File: src/rtl/mc_ctrl_pkg.sv
// Shared definitions for the microcoded-style control FSM: state codes,
// ALU function codes, register/bus index positions and opcode class codes.
package mc_ctrl_pkg;

  // Five-bit binary state codes; codes 23..31 are unused and recover to S_RST.
  typedef enum logic [4:0] {
    S_RST  = 5'd0,
    S_F_A  = 5'd1,
    S_F_B  = 5'd2,
    S_F_C  = 5'd3,
    S_B_A  = 5'd4,
    S_B_B  = 5'd5,
    S_P_A  = 5'd6,
    S_P_B  = 5'd7,
    S_P_C  = 5'd8,
    S_P_D  = 5'd9,
    S_C_A  = 5'd10,
    S_O_A  = 5'd11,
    S_O_B  = 5'd12,
    S_O_C  = 5'd13,
    S_O_D  = 5'd14,
    S_O_E  = 5'd15,
    S_R_A  = 5'd16,
    S_I_A  = 5'd17,
    S_I_PB = 5'd18,  // interrupt-entry copy of P_B
    S_I_PC = 5'd19,  // interrupt-entry copy of P_C
    S_I_PD = 5'd20,  // interrupt-entry copy of P_D
    S_I_B  = 5'd21,
    S_HALT = 5'd22
  } state_e;

  // ALU function select codes.
  localparam logic [2:0] FN_ADD   = 3'b000;
  localparam logic [2:0] FN_NEG   = 3'b001;
  localparam logic [2:0] FN_INC   = 3'b010;
  localparam logic [2:0] FN_DEC   = 3'b011;
  localparam logic [2:0] FN_OR    = 3'b100;
  localparam logic [2:0] FN_NOT   = 3'b101;
  localparam logic [2:0] FN_TRANS = 3'b110;

  // Bit positions inside ld_en (0..5) and tr_en (0..6).
  localparam int IDX_IR  = 0;
  localparam int IDX_MDR = 1;
  localparam int IDX_MAR = 2;
  localparam int IDX_SP  = 3;
  localparam int IDX_PC  = 4;
  localparam int IDX_T   = 5;
  localparam int IDX_VEC = 6;

  // Opcode class field values (top four opcode bits).
  localparam logic [3:0] CLS_STACK = 4'b1111;
  localparam logic [3:0] CLS_CALL  = 4'b1001;
  localparam logic [3:0] CLS_RET   = 4'b1000;
  localparam logic [3:0] CLS_HALT  = 4'b1110;
  localparam logic [2:0] SUB_PUSH  = 3'b000;

endpackage

File: src/rtl/mc_ctrl_fsm.sv
// Control FSM for a small stack machine: fetch, branch, push/pop, call/return,
// halt and vectored interrupt entry. Outputs are pure Moore decodes of the
// state register. OP_W must be at least 7.
module mc_ctrl_fsm
  import mc_ctrl_pkg::*;
#(
  parameter int OP_W     = 7,
  parameter int STACK_UP = 0,
  parameter int VEC_EN   = 1
) (
  input  logic            clk,
  input  logic            reset,
  input  logic [OP_W-1:0] ir,
  input  logic            dcond,
  input  logic            mem_ready,
  input  logic            irq,
  output logic [5:0]      ld_en,
  output logic [6:0]      tr_en,
  output logic            rd,
  output logic            wr,
  output logic            memrd,
  output logic            memwr,
  output logic [2:0]      fnsel,
  output logic            fn_ctl,
  output logic            irq_ack,
  output logic            halted,
  output logic [4:0]      state
);

  state_e     cur;
  state_e     nxt;
  logic       ie;
  logic [3:0] op_class;
  logic [2:0] op_sub;
  logic       take_irq;
  state_e     after_instr;

  // IR only changes in F_B, so it is stable for the rest of the instruction;
  // P_D and O_C can re-read it to tell CALL from PUSH and RET from POP.
  assign op_class    = ir[OP_W-1 -: 4];
  assign op_sub      = ir[2:0];
  assign take_irq    = (VEC_EN != 0) && irq && ie;
  assign after_instr = take_irq ? S_I_A : S_F_A;
  assign state       = cur;

  // State register; reset drops straight to S_RST so all outputs go low at once.
  // NOTE: sequential state uses non-blocking assignments so every flop samples
  // the pre-edge values of its inputs.
  always_ff @(posedge clk or posedge reset) begin
    if (reset) cur <= S_RST;
    else       cur <= nxt;
  end

  // Interrupt-enable flag: cleared on entry to I_A, set again on entry to R_A.
  always_ff @(posedge clk or posedge reset) begin
    if (reset)               ie <= 1'b1;
    else if (nxt == S_I_A)   ie <= 1'b0;
    else if (nxt == S_R_A)   ie <= 1'b1;
  end

  // Next-state logic; the three memory states hold while mem_ready is low.
  // NOTE: next-state and output blocks assign every target a default first so
  // no path leaves a value unassigned and no latch is inferred.
  always_comb begin
    nxt = cur;
    case (cur)
      S_RST:  nxt = S_F_A;
      S_F_A:  nxt = S_F_B;
      S_F_B:  if (mem_ready) nxt = S_F_C;
      S_F_C: begin
        if (op_class == CLS_STACK)         nxt = (op_sub == SUB_PUSH) ? S_P_A : S_O_A;
        else if (op_class == CLS_CALL)     nxt = S_C_A;
        else if (op_class == CLS_RET)      nxt = S_O_A;
        else if (op_class == CLS_HALT)     nxt = S_HALT;
        else if (!op_class[3] && dcond)    nxt = S_B_A;
        else                               nxt = after_instr;
      end
      S_B_A:  nxt = S_B_B;
      S_B_B:  nxt = after_instr;
      S_P_A:  nxt = S_P_B;
      S_C_A:  nxt = S_P_B;
      S_P_B:  nxt = S_P_C;
      S_P_C:  nxt = S_P_D;
      S_P_D:  if (mem_ready) nxt = (op_class == CLS_CALL) ? S_B_A : after_instr;
      S_O_A:  nxt = S_O_B;
      S_O_B:  if (mem_ready) nxt = S_O_C;
      S_O_C:  nxt = (op_class == CLS_RET) ? S_R_A : S_O_D;
      S_O_D:  nxt = S_O_E;
      S_O_E:  nxt = after_instr;
      S_R_A:  nxt = after_instr;
      S_I_A:  nxt = S_I_PB;
      S_I_PB: nxt = S_I_PC;
      S_I_PC: nxt = S_I_PD;
      S_I_PD: if (mem_ready) nxt = S_I_B;
      S_I_B:  nxt = S_F_A;
      S_HALT: if (take_irq) nxt = S_I_A;
      default: nxt = S_RST;
    endcase
  end

  // Moore output decode: each state names its loads, bus driver and ALU op.
  always_comb begin
    ld_en   = '0;
    tr_en   = '0;
    rd      = 1'b0;
    wr      = 1'b0;
    memrd   = 1'b0;
    memwr   = 1'b0;
    fnsel   = FN_ADD;
    fn_ctl  = 1'b0;
    irq_ack = 1'b0;
    halted  = 1'b0;
    case (cur)
      S_F_A: begin
        ld_en[IDX_MAR] = 1'b1; tr_en[IDX_PC] = 1'b1; fnsel = FN_TRANS; fn_ctl = 1'b1;
      end
      S_F_B: begin
        memrd = 1'b1; tr_en[IDX_MAR] = 1'b1; ld_en[IDX_IR] = 1'b1;
      end
      S_F_C: begin
        ld_en[IDX_PC] = 1'b1; tr_en[IDX_PC] = 1'b1; fnsel = FN_INC; fn_ctl = 1'b1;
      end
      S_B_A: begin
        ld_en[IDX_T] = 1'b1; tr_en[IDX_IR] = 1'b1;
      end
      S_B_B: begin
        ld_en[IDX_PC] = 1'b1; tr_en[IDX_T] = 1'b1; fnsel = FN_ADD; fn_ctl = 1'b1;
      end
      S_P_A: begin
        ld_en[IDX_MDR] = 1'b1; rd = 1'b1; fnsel = FN_TRANS; fn_ctl = 1'b1;
      end
      S_P_B, S_I_PB: begin
        ld_en[IDX_SP] = 1'b1; tr_en[IDX_SP] = 1'b1; fn_ctl = 1'b1;
        fnsel = (STACK_UP != 0) ? FN_INC : FN_DEC;
      end
      S_P_C, S_I_PC: begin
        ld_en[IDX_MAR] = 1'b1; tr_en[IDX_SP] = 1'b1; fnsel = FN_TRANS; fn_ctl = 1'b1;
      end
      S_P_D, S_I_PD: begin
        memwr = 1'b1; tr_en[IDX_MDR] = 1'b1;
      end
      S_C_A, S_I_A: begin
        ld_en[IDX_MDR] = 1'b1; tr_en[IDX_PC] = 1'b1; fnsel = FN_TRANS; fn_ctl = 1'b1;
      end
      S_O_A: begin
        ld_en[IDX_MAR] = 1'b1; tr_en[IDX_SP] = 1'b1; fnsel = FN_TRANS; fn_ctl = 1'b1;
      end
      S_O_B: begin
        memrd = 1'b1; ld_en[IDX_MDR] = 1'b1;
      end
      S_O_C: begin
        ld_en[IDX_SP] = 1'b1; tr_en[IDX_SP] = 1'b1; fn_ctl = 1'b1;
        fnsel = (STACK_UP != 0) ? FN_DEC : FN_INC;
      end
      S_O_D: begin
        ld_en[IDX_T] = 1'b1; tr_en[IDX_MDR] = 1'b1;
      end
      S_O_E: begin
        tr_en[IDX_T] = 1'b1; wr = 1'b1;
      end
      S_R_A: begin
        ld_en[IDX_PC] = 1'b1; tr_en[IDX_MDR] = 1'b1; fnsel = FN_TRANS; fn_ctl = 1'b1;
      end
      S_I_B: begin
        ld_en[IDX_PC] = 1'b1; tr_en[IDX_VEC] = 1'b1; fnsel = FN_TRANS; fn_ctl = 1'b1;
        irq_ack = 1'b1;
      end
      S_HALT: halted = 1'b1;
      default: ;
    endcase
  end

endmodule
File: config.mk
export PLATFORM = ihp-sg13g2
export DESIGN_NAME = mc_ctrl_fsm
export DESIGN_NICKNAME = d
export VERILOG_FILES = /design/src/rtl/mc_ctrl_pkg.sv /design/src/rtl/mc_ctrl_fsm.sv
export SDC_FILE = /design/constraint.sdc
export NUM_CORES = 1
export LEC_CHECK = 0
export ABC_AREA = 0
export ABC_CLOCK_PERIOD_IN_PS = 3250
export CAP_MARGIN = 15
export CORE_AREA = 22 22 85 88
export DETAILED_ROUTE_END_ITERATION = 10
export DIE_AREA = 0 0 107 110
export DONT_BUFFER_PORTS = 1
export PLACE_DENSITY_LB_ADDON = 0.12
export SETUP_SLACK_MARGIN = 0.1
export SLEW_MARGIN = 10
export SYNTH_ARGS = -nofsm -noshare
export SYNTH_HDL_FRONTEND = slang
export SYNTH_SLANG_ARGS = --single-unit
File: constraint.sdc
create_clock -name clk -period 3.25 [get_ports clk]
set_input_delay 0.4875 -clock clk [delete_from_list [all_inputs] [get_ports clk]]
set_output_delay 0.4875 -clock clk [all_outputs]
set_load 0.03 [all_outputs]
# Word-level counts from Yosys, hierarchy flattened
# Index checks and enable logic that the tools add are counted.
[totals]
output_inout_bits = 28
wordCells = 90
input_bits = 12
reg_bits = 6
[op_classes]
reduce_logical = 24
eq_ne = 28
n_mux = 36
[op_table]
columns = ["op", "n"]
rows = [
  ["$pmux W5 S19", 1],
  ["$mux W5", 13],
  ["$eq A5 B5 Y1 const B", 9],
  ["$eq A5 B4 Y1 const B", 8],
  ["$eq A5 B3 Y1 const B", 4],
  ["$mux W1", 20],
  ["$reduce_or A4 Y1", 5],
  ["$eq A4 B4 Y1 const B", 4],
  ["$reduce_or A2 Y1", 8],
  ["$reduce_or A14 Y1", 1],
  ["$eq A5 B2 Y1 const B", 2],
  ["$pmux W3 S3", 1],
  ["$reduce_or A9 Y1", 1],
  ["$reduce_or A3 Y1", 2],
  ["$reduce_or A6 Y1", 1],
  ["$eq A5 B1 Y1 const B", 1],
  ["$logic_not A5 Y1", 1],
  ["$mux W4", 1],
  ["$logic_not A3 Y1", 1],
  ["$logic_and A1 B1 Y1", 2],
  ["$reduce_bool A2 Y1", 1],
  ["$logic_not A1 Y1", 1],
]

# Logic depth before layout (Yosys ltp)
# Gate-level depths: netlist (run 1).
[logic_depth]
depth_word = 11
ltp_mapped = 8
mapped_depth_nobuf = 6

# Least setup slack after synthesis (run 1)
# OpenSTA, ideal clock, no wires.
[synth_timing]
kind = "register -> output"
start = "register cur[1], in the netlist state[1]"
end = "output tr_en[2]"
t_arrival_ps = 1328
setup_slack_ps = 1434
required_time_ps = 2762
path_buffers = 4
path_stages_with_launch = 7
path_cell_list = "dfrbpq_1 buf_8 buf_2 buf_1 nand2_1 nor3_1 buf_1"
[synth_between]
elab_chain_len = 2
[synth_rtl]
columns = ["item", "line", "rtl"]
rows = [
  ["start: declaration", "mc_ctrl_fsm.sv:30", "state_e cur;"],
  ["start signal: assignment", "mc_ctrl_fsm.sv:51", "else cur <= nxt;"],
  ["$eq A5 B2 Y1", "n/a", ""],
  ["$mux W1", "n/a", ""],
  ["end: declaration", "mc_ctrl_fsm.sv:18", "output logic [6:0] tr_en,"],
]
# No other way between the ends.

# Worst setup path after layout (run 1)
[layout_timing]
start = "register cur[1], in the netlist state[1]"
end = "output fnsel[1]"
[layout_between]
elab_chain_len = 3
elab_cells_between_ends = 17
classes_between = "13 x eq/ne; 1 x mux; 3 x reduce/logical"
[layout_rtl]
columns = ["item", "line", "rtl"]
rows = [
  ["$eq A5 B5 Y1, or another cell as far along", "mc_ctrl_fsm.sv:113", "case (cur)"],
  ["$reduce_or A9 Y1 (no source line) or $reduce_or A2 Y1 (tied branches)", "n/a", ""],
  ["$pmux W3 S3 (*)", "mc_ctrl_fsm.sv:113", ""],
  ["end: declaration", "mc_ctrl_fsm.sv:23", "output logic [2:0] fnsel,"],
]
# Every way passes the cells marked *; elsewhere a longest branch is shown, timed or not.

==> reports/results.ini, run 1 <==
[status]
status=completed

[global_route]
grt_pass1_wl_um=8050
antenna_found_initial=0
grt_pass1_vias=1244
grt_use_total_pct=6.10
overflow=0
grt_max_degree=11

[worst_setup_path]
cp.required_ns=2.76
r2r_cells=7
path_max_fanout=8
crit_path_end=fnsel[1]
startpoint=state[1]$_DFF_PP0_
arrival_ns=1.68
endpoint_kind=output pin
r2r_slack_ns=1.48
reg2reg_from=state[3]$_DFF_PP0_
cp-start-kind=flip-flop
rr_endpoint=ie$_DFFE_PP1P_
critical_path_class=reg2out

[clock_network]
path_clk_slew_ns=0.04
clk_latency_ns=0.14
holdBufCountCts=0
cts_setup_buffers=0
cts_max_level=1
max-clock-path-buffers=2
cts.sink_count=6
tritoncts=done
root_buffer=buf_2
cts_resized=0
cts_buffers=3

[power_and_ir_drop]
p_leak_nw=134
p_clk_share_pct=4.6
sw_frac_of_total_pct=57.4
p_switching_mw=0.426
comb_power_share_pct=72.7
ir_drop_v=0.00598
power.density_nw_per_um2=388
intPower_mw=0.316
seqPwrFrac_pct=22.8

[layout]
final_cell_mix=nand2_1, o21ai_1, buf_1, nor2_1, a22oi_1
layout-drive-gt1-share_pct=6.52
area.growth.synth_to_final_pct=-3.12
fin_nets=198
finish.utilization_pct=47.4
num_antenna_cells=0
nFillCells=278

[sta]
fin_crit_sh_pct=66.7
fin_setup_tns_ns=0
hold_viol_final=0
fin_skew_ns=0.00385
period_minus_slack_ns=2.17
setup_viol=0
final_max_slew_viol_count=0
clock.fmax_mhz=461
rsz0062_at_grt=false
tightest_slew_ns=0.634
drv_fanout=0
slew_headroom_pct=74.7
setup_ws_ns=1.08

[detailed_routing]
drtIter0Drc=100
postRouteAntennaNets=0
wl_per_cell_um=28.3
wirelength_um=5210
drt_pass1_iterations=4
drc=0
vias=1309
viasPerCell=7.11

[place]
pre_cts_ws_ns=1.26
place.gp.congestion=0.522
dp.final_hpwl_um=4340
portBuffers=0

[synthesis]
synth_cell_type_count=30
synth_xor_area_share_pct=0.735
syn_inst=179
synth_area_um2=1980
synth-simple-area-share_pct=47.0
muxShareOfSynthArea_pct=0.919
synth-compound-area-share_pct=23.7
yosysWarnings=1
ys_ff_latch=6
synth.avg_cell_area_um2=11.0
synth_comb_area_leader=simple AND/OR/NAND/NOR gates
synth_seq_area_share_pct=14.9
syn-num-nets=191

[floorplan]
fp.dieW_um=107
start_util_pct=48.9
floorplan.rows=17
die-area_um2=11800
nWellTaps=0
die_h_um=110
io_pins=40
fp.coreArea_um2=4040

[min_path]
hp-class=reg2reg

[job]
cap_violations=0

-- layout make-up --
cell class / instances / area (um^2) / area share (%)
timing repair buffer: 17 / 123 / 6.45
sequential: 6 / 294 / 15.4
multi-input combinational: 151 / 1430 / 74.7
inverter: 7 / 39.9 / 2.09
clock buffer: 3 / 27.2 / 1.42
-- synth_stat cells --
library cell  count  area, um^2
buf_8             6         142
and3_1            1        12.7
a21o_1            2        25.4
inv_2             1        7.26
nor2_1           16         116
nand4_1           3        32.7
or3_1             1        12.7
dfrbpq_1          6         294
inv_1             6        32.7
a22oi_1          13         141
o21ai_1          19         172
nor2b_1           9        81.6
buf_2             3        27.2
nand2_2           1        10.9
and2_1            6        54.4
nand3b_1          3        38.1
nand3_1           7        63.5
nor2_2            2        21.8
nor3_1           10        90.7
nor4_1            2        21.8
and4_1            3        43.5
a21oi_1          11        99.8
xor2_1            1        14.5
a221oi_1          2        29.0
or2_1             4        36.3
mux2_1            1        18.1
nand2b_1         10        90.7
nand2_1          19         138
buf_1             6        43.5
nor2b_2           5        63.5
-- through the flow --
stage               cell area, um^2  hold slack [ns]  power, mW  std cells
floorplan                      1980            0.270      0.636        179
global placement               1890            0.281      0.708        181
detailed placement             1890            0.289      0.707        181
CTS                            1910            0.299      0.742        184
global route                   1910            0.316      0.796        184
finish                         1910            0.294      0.742        184
-- critical path, stage by stage (launching register included) --
cell	delay, ns
dfrbpq_1	0.25
buf_1	0.18
buf_1	0.19
nand2b_1	0.20
a21oi_1	0.12
o21ai_1	0.07
nand2_1	0.05
o21ai_1	0.19
or3_1	0.29
-- cell families after synthesis --
group / count (synthesis)
xor+xnor: 1
simple gates: 102
compound gates: 47
flops: 6
mux: 1
buf+inv: 22
-- flip-flops by register name, summed over array words and instances, names as in the netlist --
register and flops:
state 5, ie 1
-- worst min-delay path by stage --
stage                        start              to  slack, ns  cells after the start
detailed placement  ie$_DFFE_PP1P_  ie$_DFFE_PP1P_       0.29                      2
global placement    ie$_DFFE_PP1P_  ie$_DFFE_PP1P_       0.28                      2
CTS                 ie$_DFFE_PP1P_  ie$_DFFE_PP1P_       0.30                      2
floorplan           ie$_DFFE_PP1P_  ie$_DFFE_PP1P_       0.27                      2
finish              ie$_DFFE_PP1P_  ie$_DFFE_PP1P_       0.29                      2
global route        ie$_DFFE_PP1P_  ie$_DFFE_PP1P_       0.32                      2
-- power groups by stage --
| stage | combinational [mW] | clock, mW | sequential, mW |
|---|---|---|---|
| global route | 0.587 | 0.0360 | 0.172 |
| detailed placement | 0.537 | 0 | 0.170 |
| floorplan | 0.463 | 0 | 0.173 |
| global placement | 0.538 | 0 | 0.169 |
| CTS | 0.539 | 0.0342 | 0.169 |
| finish | 0.539 | 0.0339 | 0.169 |
-- layer usage --
layer   track usage [%]  wire length, um  vias up  part of all wire (%)
Metal3             8.79             2310       41                    44
Metal4                0              172        0                   3.3
Metal1                -                -      637                     -
Metal5                0                0        -                     0
Metal2             16.5             2730      631                    52
Power figures use the tool's default switching activity.
==> run 2, diff against run 1 <==
ABC_CLOCK_PERIOD_IN_PS = 2200   (was 3250)
clock period = 2.2 ns   (was 3.25 ns; I/O delays follow)
==> run 2 against run 1 <==
Net effect: via count is 1.1% higher; register-to-register slack worse by 0.91 ns; global-route usage hardly changed; largest power group unchanged; largest cell class unchanged; worst setup slack worse by 0.63 ns; core utilization is 1.1 points higher; clock power is 45% higher.
==> reports/results.ini, run 2 (synthesis gave the netlist of run 1 again) <==
[status]
status=completed

[power_and_ir_drop]
finalPower_mw=1.12  ; +50%
comb_power_share_pct=71.5  ; -1.2 points
p_clk_share_pct=4.4  ; -0.2 points
power.density_nw_per_um2=570  ; +47%
p_leak_nw=131  ; -2.2%
seqPwrFrac_pct=24.0  ; +1.2 points
sw_frac_of_total_pct=57.1  ; -0.32 points
intPower_mw=0.478  ; +51%
p_switching_mw=0.637  ; +49%
ir_drop_v=0.00401  ; -33%

[sta]
hold_viol_final=0  ; unchanged
final_max_slew_viol_count=0  ; unchanged
fin_crit_sh_pct=79.4
slew_headroom_pct=85.3  ; +11 points
period_minus_slack_ns=1.75
drv_fanout=0  ; unchanged
rsz0062_at_grt=false
clock.fmax_mhz=573
setup_ws_ns=0.454  ; -0.628 ns
fin_setup_tns_ns=0  ; unchanged
fin_skew_ns=0.000829  ; -0.00302 ns
setup_viol=0  ; unchanged
tightest_slew_ns=0.368  ; -0.266 ns

[min_path]
worstHoldEndpoint=ie$_DFFE_PP1P_
hp-class=reg2reg
hp-start=ie$_DFFE_PP1P_
hold_depth=2  ; unchanged

[detailed_routing]
drc=0  ; unchanged
viasPerCell=6.97  ; -2.0%
vias=1324  ; +1.1%
wirelength_um=5200  ; -0.13%
postRouteAntennaNets=0  ; unchanged
drtIter0Drc=146  ; +46%
drt_pass1_iterations=4  ; unchanged
wl_per_cell_um=27.4  ; -3.3%

[clock_network]
cts.sink_count=6  ; unchanged
max-clock-path-buffers=2  ; unchanged
path_clk_slew_ns=0.04  ; about the same
cts_resized=0  ; unchanged
cts_buffers=3  ; unchanged
clk_latency_ns=0.14  ; about the same
cts_setup_buffers=0  ; unchanged
cts_max_level=1  ; unchanged
tritoncts=done
holdBufCountCts=0  ; unchanged
root_buffer=buf_2

[layout]
final_common_cell=buf_1
num_antenna_cells=0  ; unchanged
area.growth.synth_to_final_pct=-0.918
fin_nets=204  ; +3.0%
final_cell_mix=buf_1, nand2_1, o21ai_1, nor2_1, a22oi_1
largest_register_ffs=5  ; unchanged
layout-drive-gt1-share_pct=6.32  ; -0.21 points
instances_no_fill=190  ; +3.3%

[worst_setup_path]
endpoint_kind=output pin
path_max_fanout=8  ; unchanged
rr_endpoint=ie$_DFFE_PP1P_
critical_path_class=reg2out
r2r_cells=9  ; +2
cp-start-kind=flip-flop
cp.required_ns=1.87  ; -0.89 ns
reg2reg_from=state[2]$_DFF_PP0_
arrival_ns=1.42  ; -0.26 ns
r2r_slack_ns=0.57  ; -0.91 ns

[floorplan]
die_h_um=110  ; unchanged
start_util_pct=48.9  ; unchanged
io_pins=40  ; unchanged
die-area_um2=11800  ; unchanged
fp.dieW_um=107  ; unchanged
fp.coreArea_um2=4040  ; unchanged
floorplan.rows=17  ; unchanged
nWellTaps=0  ; unchanged

[place]
portBuffers=0  ; unchanged
dp_cells=187  ; +3.3%
pre_cts_ws_ns=0.582  ; -0.675 ns
dp.final_hpwl_um=4330  ; -0.13%
place.gp.congestion=0.522  ; about the same

[global_route]
grt_max_degree=11  ; unchanged
antenna_found_initial=0  ; unchanged
grt_pass1_vias=1266  ; +1.8%
grt_pass1_wl_um=8100  ; +0.63%
grt_use_total_pct=6.12  ; +0.018 points
overflow=0  ; unchanged

[job]
cap_violations=0  ; unchanged

[run 2: critical path: stages, from the launching register on]
cell and delay (ns):
dfrbpq_1 0.28, buf_1 0.21, buf_1 0.19, inv_2 0.08
buf_1 0.14, nor4_1 0.17, buf_1 0.19
[run 2: final cells by class]
class                      count  area (um^2)
timing repair buffer          23          167
fill                         279         2080
sequential                     6          294
inverter                       7         39.9
multi-input combinational    151         1430
clock buffer                   3         27.2
[run 2: layer usage]
layer	global-route usage [%]	part of all wire (%)	vias up	routed length [um]
Metal5	0	0	-	0
Metal4	0	5.7	0	295
Metal3	9.68	45	63	2350
Metal2	15.4	49	611	2550
Metal1	-	-	650	-
[run 2: worst max-delay path by stage]
stage,cells after the start,end,start
finish,6,ld_en[5],state[2]$_DFF_PP0_
global route,5,fnsel[1],state[0]$_DFF_PP0_
CTS,5,fnsel[1],state[0]$_DFF_PP0_
detailed placement,5,fnsel[1],state[0]$_DFF_PP0_
global placement,4,fnsel[1],state[3]$_DFF_PP0_
floorplan,6,tr_en[2],state[1]$_DFF_PP0_
[run 2: per-stage QoR]
stage / instance area, um^2 / hold slack, ns / util (%)
floorplan: 1980 / 0.270 / -
global placement: 1930 / 0.282 / 47.8
detailed placement: 1930 / 0.293 / 47.8
CTS: 1960 / 0.303 / 48.5
global route: 1960 / 0.330 / 48.5
finish: 1960 / 0.299 / 48.5
[run 2: power by group through the flow]
stage,Clock [mW],Combinational (mW),Sequential [mW]
detailed placement,0,0.792,0.271
global route,0.0554,0.871,0.273
global placement,0,0.787,0.270
CTS,0.0516,0.795,0.269
floorplan,0,0.684,0.255
finish,0.0493,0.798,0.268
==> run 3, diff against run 2 <==
ABC_CLOCK_PERIOD_IN_PS = 1600   (was 2200)
clock period = 1.6 ns   (was 2.2 ns; I/O delays follow)
==> run 3 against run 2 <==
Net effect: design area up 12%; die area unchanged; highest routed layer unchanged; clock skew about the same; final cell count up 6.8%; global-route usage down 0.21 points.
==> reports/results.ini, run 3 (synthesis gave the netlist of run 1 again) <==
[global_route]
grt_util_metal3_pct=9.24  ; -0.45 points
grt_use_total_pct=5.91  ; -0.21 points
metal2_usage_pct=15.0  ; -0.37 points
grt_pass1_wl_um=7870  ; -2.9%
antenna_found_initial=0  ; unchanged
grt_pass1_vias=1265  ; -0.079%
grt-busiest-layer=Metal2
grt_max_degree=11  ; unchanged
gr-usage-metal4_pct=0  ; unchanged
overflow=0  ; unchanged

[layout]
final_cell_mix=nand2_1, o21ai_1, buf_1, nor2_1, a22oi_1
fin_nets=217  ; +6.4%
final_area_um2=2180  ; +12%
nFillCells=268  ; -3.9%
instances_no_fill=203  ; +6.8%
finish.utilization_pct=54.1  ; +5.6 points
area.growth.synth_to_final_pct=10.6
num_antenna_cells=0  ; unchanged
layout-drive-gt1-share_pct=17.2  ; +11 points
largest_register_ffs=5  ; unchanged

[worst_setup_path]
cp-start-kind=flip-flop
cp.depth=7  ; +1
endpoint_kind=output pin
critical_path_class=reg2out
startpoint=state[4]$_DFF_PP0_
crit_buf_inv=2  ; -3
arrival_ns=1.15  ; -0.27 ns
cp.required_ns=1.36  ; -0.51 ns
r2r_cells=7  ; -2
path_cells=buf_1 > nor2b_2 > o21ai_1 > o21ai_1 > a22oi_1 > nor2_1 > buf_8
path_delay_family=simple AND/OR/NAND/NOR gates
crit_top_cell=o21ai_1
path_max_fanout=8  ; unchanged
reg2reg_from=state[3]$_DFF_PP0_
crit_slowest_cell=dfrbpq_1
cpPeakStageDelay_ns=0.23  ; -0.05 ns

[clock_network]
cts.sink_count=6  ; unchanged
path_clk_slew_ns=0.04  ; about the same
root_buffer=buf_2
clk_latency_ns=0.14  ; about the same
max-clock-path-buffers=2  ; unchanged
tritoncts=done
holdBufCountCts=0  ; unchanged
cts_max_level=1  ; unchanged
cts_buffers=3  ; unchanged

[floorplan]
fp.dieW_um=107  ; unchanged
io_pins=40  ; unchanged
fp.coreArea_um2=4040  ; unchanged
start_util_pct=48.9  ; unchanged
floorplan.rows=17  ; unchanged
die-area_um2=11800  ; unchanged
nWellTaps=0  ; unchanged
die_h_um=110  ; unchanged

[sta]
drv_fanout=0  ; unchanged
period_minus_slack_ns=1.39
setup_viol=0  ; unchanged
rsz0062_at_grt=false
fin_skew_ns=0.000935  ; +0.000106 ns
fin_setup_tns_ns=0  ; unchanged
hold_viol_final=0  ; unchanged
tightest_slew_ns=0.294  ; -0.0733 ns
final_max_slew_viol_count=0  ; unchanged
fin_crit_sh_pct=86.8
clock.fmax_mhz=720
slew_headroom_pct=88.3  ; +2.9 points

[detailed_routing]
wl_per_cell_um=25.5  ; -6.7%
wl_metal4_um=205  ; -31%
vias=1346  ; +1.7%
wirelength_um=5190  ; -0.35%
viasPerCell=6.63  ; -4.8%
postRouteAntennaNets=0  ; unchanged
dr_wl_metal3_um=2380  ; +0.98%
drt_pass1_iterations=4  ; unchanged
drtIter0Drc=98  ; -33%
drc=0  ; unchanged
wl_metal2_um=2600  ; +1.9%

[place]
place_area_um2=2130  ; +10%
portBuffers=0  ; unchanged
dp.final_hpwl_um=4310  ; -0.39%
dp_cells=200  ; +7.0%
place.gp.congestion=0.508  ; -2.7%

[job]
cap_violations=0  ; unchanged

[min_path]
hp-start=mem_ready
hp-class=in2reg
hold_depth=2  ; unchanged

[power_and_ir_drop]
p_leak_nw=123  ; -5.7%
ir_drop_v=0.00886  ; +120%
power.density_nw_per_um2=771  ; +35%

[status]
status=completed

## run 3: cell count changes in the layout (fill, tap and decap cells not counted), sizes merged
cell / previous run / this run
buf: 26 / 39
## run 3: repair_timing
item	in CTS	in global routing
gates resized for setup	1	8
pin swaps	0	0
endpoints found under the setup margin	1	10
setup buffers	0	0
## run 3: worst paths after layout
path	to	slack [ns]
max	ld_en[2]	0.21
min	state[0]$_DFF_PP0_	0.28
max reg2reg	ie$_DFFE_PP1P_	0.25
min reg2reg	ie$_DFFE_PP1P_	0.30
max in group asynchronous	ie$_DFFE_PP1P_	1.23
min in group asynchronous	state[1]$_DFF_PP0_	0.35
## run 3: area by class of cell
cell class / count / area (um^2) / area share [%]
clock buffer: 3 / 27.2 / 1.25
timing repair buffer: 36 / 372 / 17.0
sequential: 6 / 296 / 13.5
multi-input combinational: 151 / 1450 / 66.4
inverter: 7 / 39.9 / 1.83
## run 3: routing by layer
layer,part of all wire (%),vias to the layer above
Metal2,50,625
Metal3,46,44
Metal1,-,677
Metal5,0,-
Metal4,4.0,0
## run 3: worst register-to-register path, stage delays in order (launching register included)
cell,delay [ns]
dfrbpq_1,0.27
buf_1,0.16
nor2b_1,0.18
and4_1,0.23
a221oi_1,0.14
nor2b_2,0.09
o21ai_1,0.08
o21ai_1,0.08
## run 3: metrics by stage
stage | setup WS, ns | hold slack, ns | power (mW)
final | 0.211 | 0.284 | 1.69
after global routing | 0.116 | 0.271 | 1.81
after CTS | 0.131 | 0.275 | 1.66
after detailed placement | 0.264 | 0.289 | 1.59
after global placement | 0.276 | 0.284 | 1.59
after floorplan | 0.175 | 0.270 | 1.30
## run 3: power breakdown
| part | internal (mW) | switching, mW | total [mW] |
|---|---|---|---|
| clock network | 0.0367 | 0.0301 | 0.0669 |
| logic | 0.473 | 0.796 | 1.27 |
| registers | 0.286 | 0.0628 | 0.348 |
| total | 0.796 | 0.889 | 1.69 |
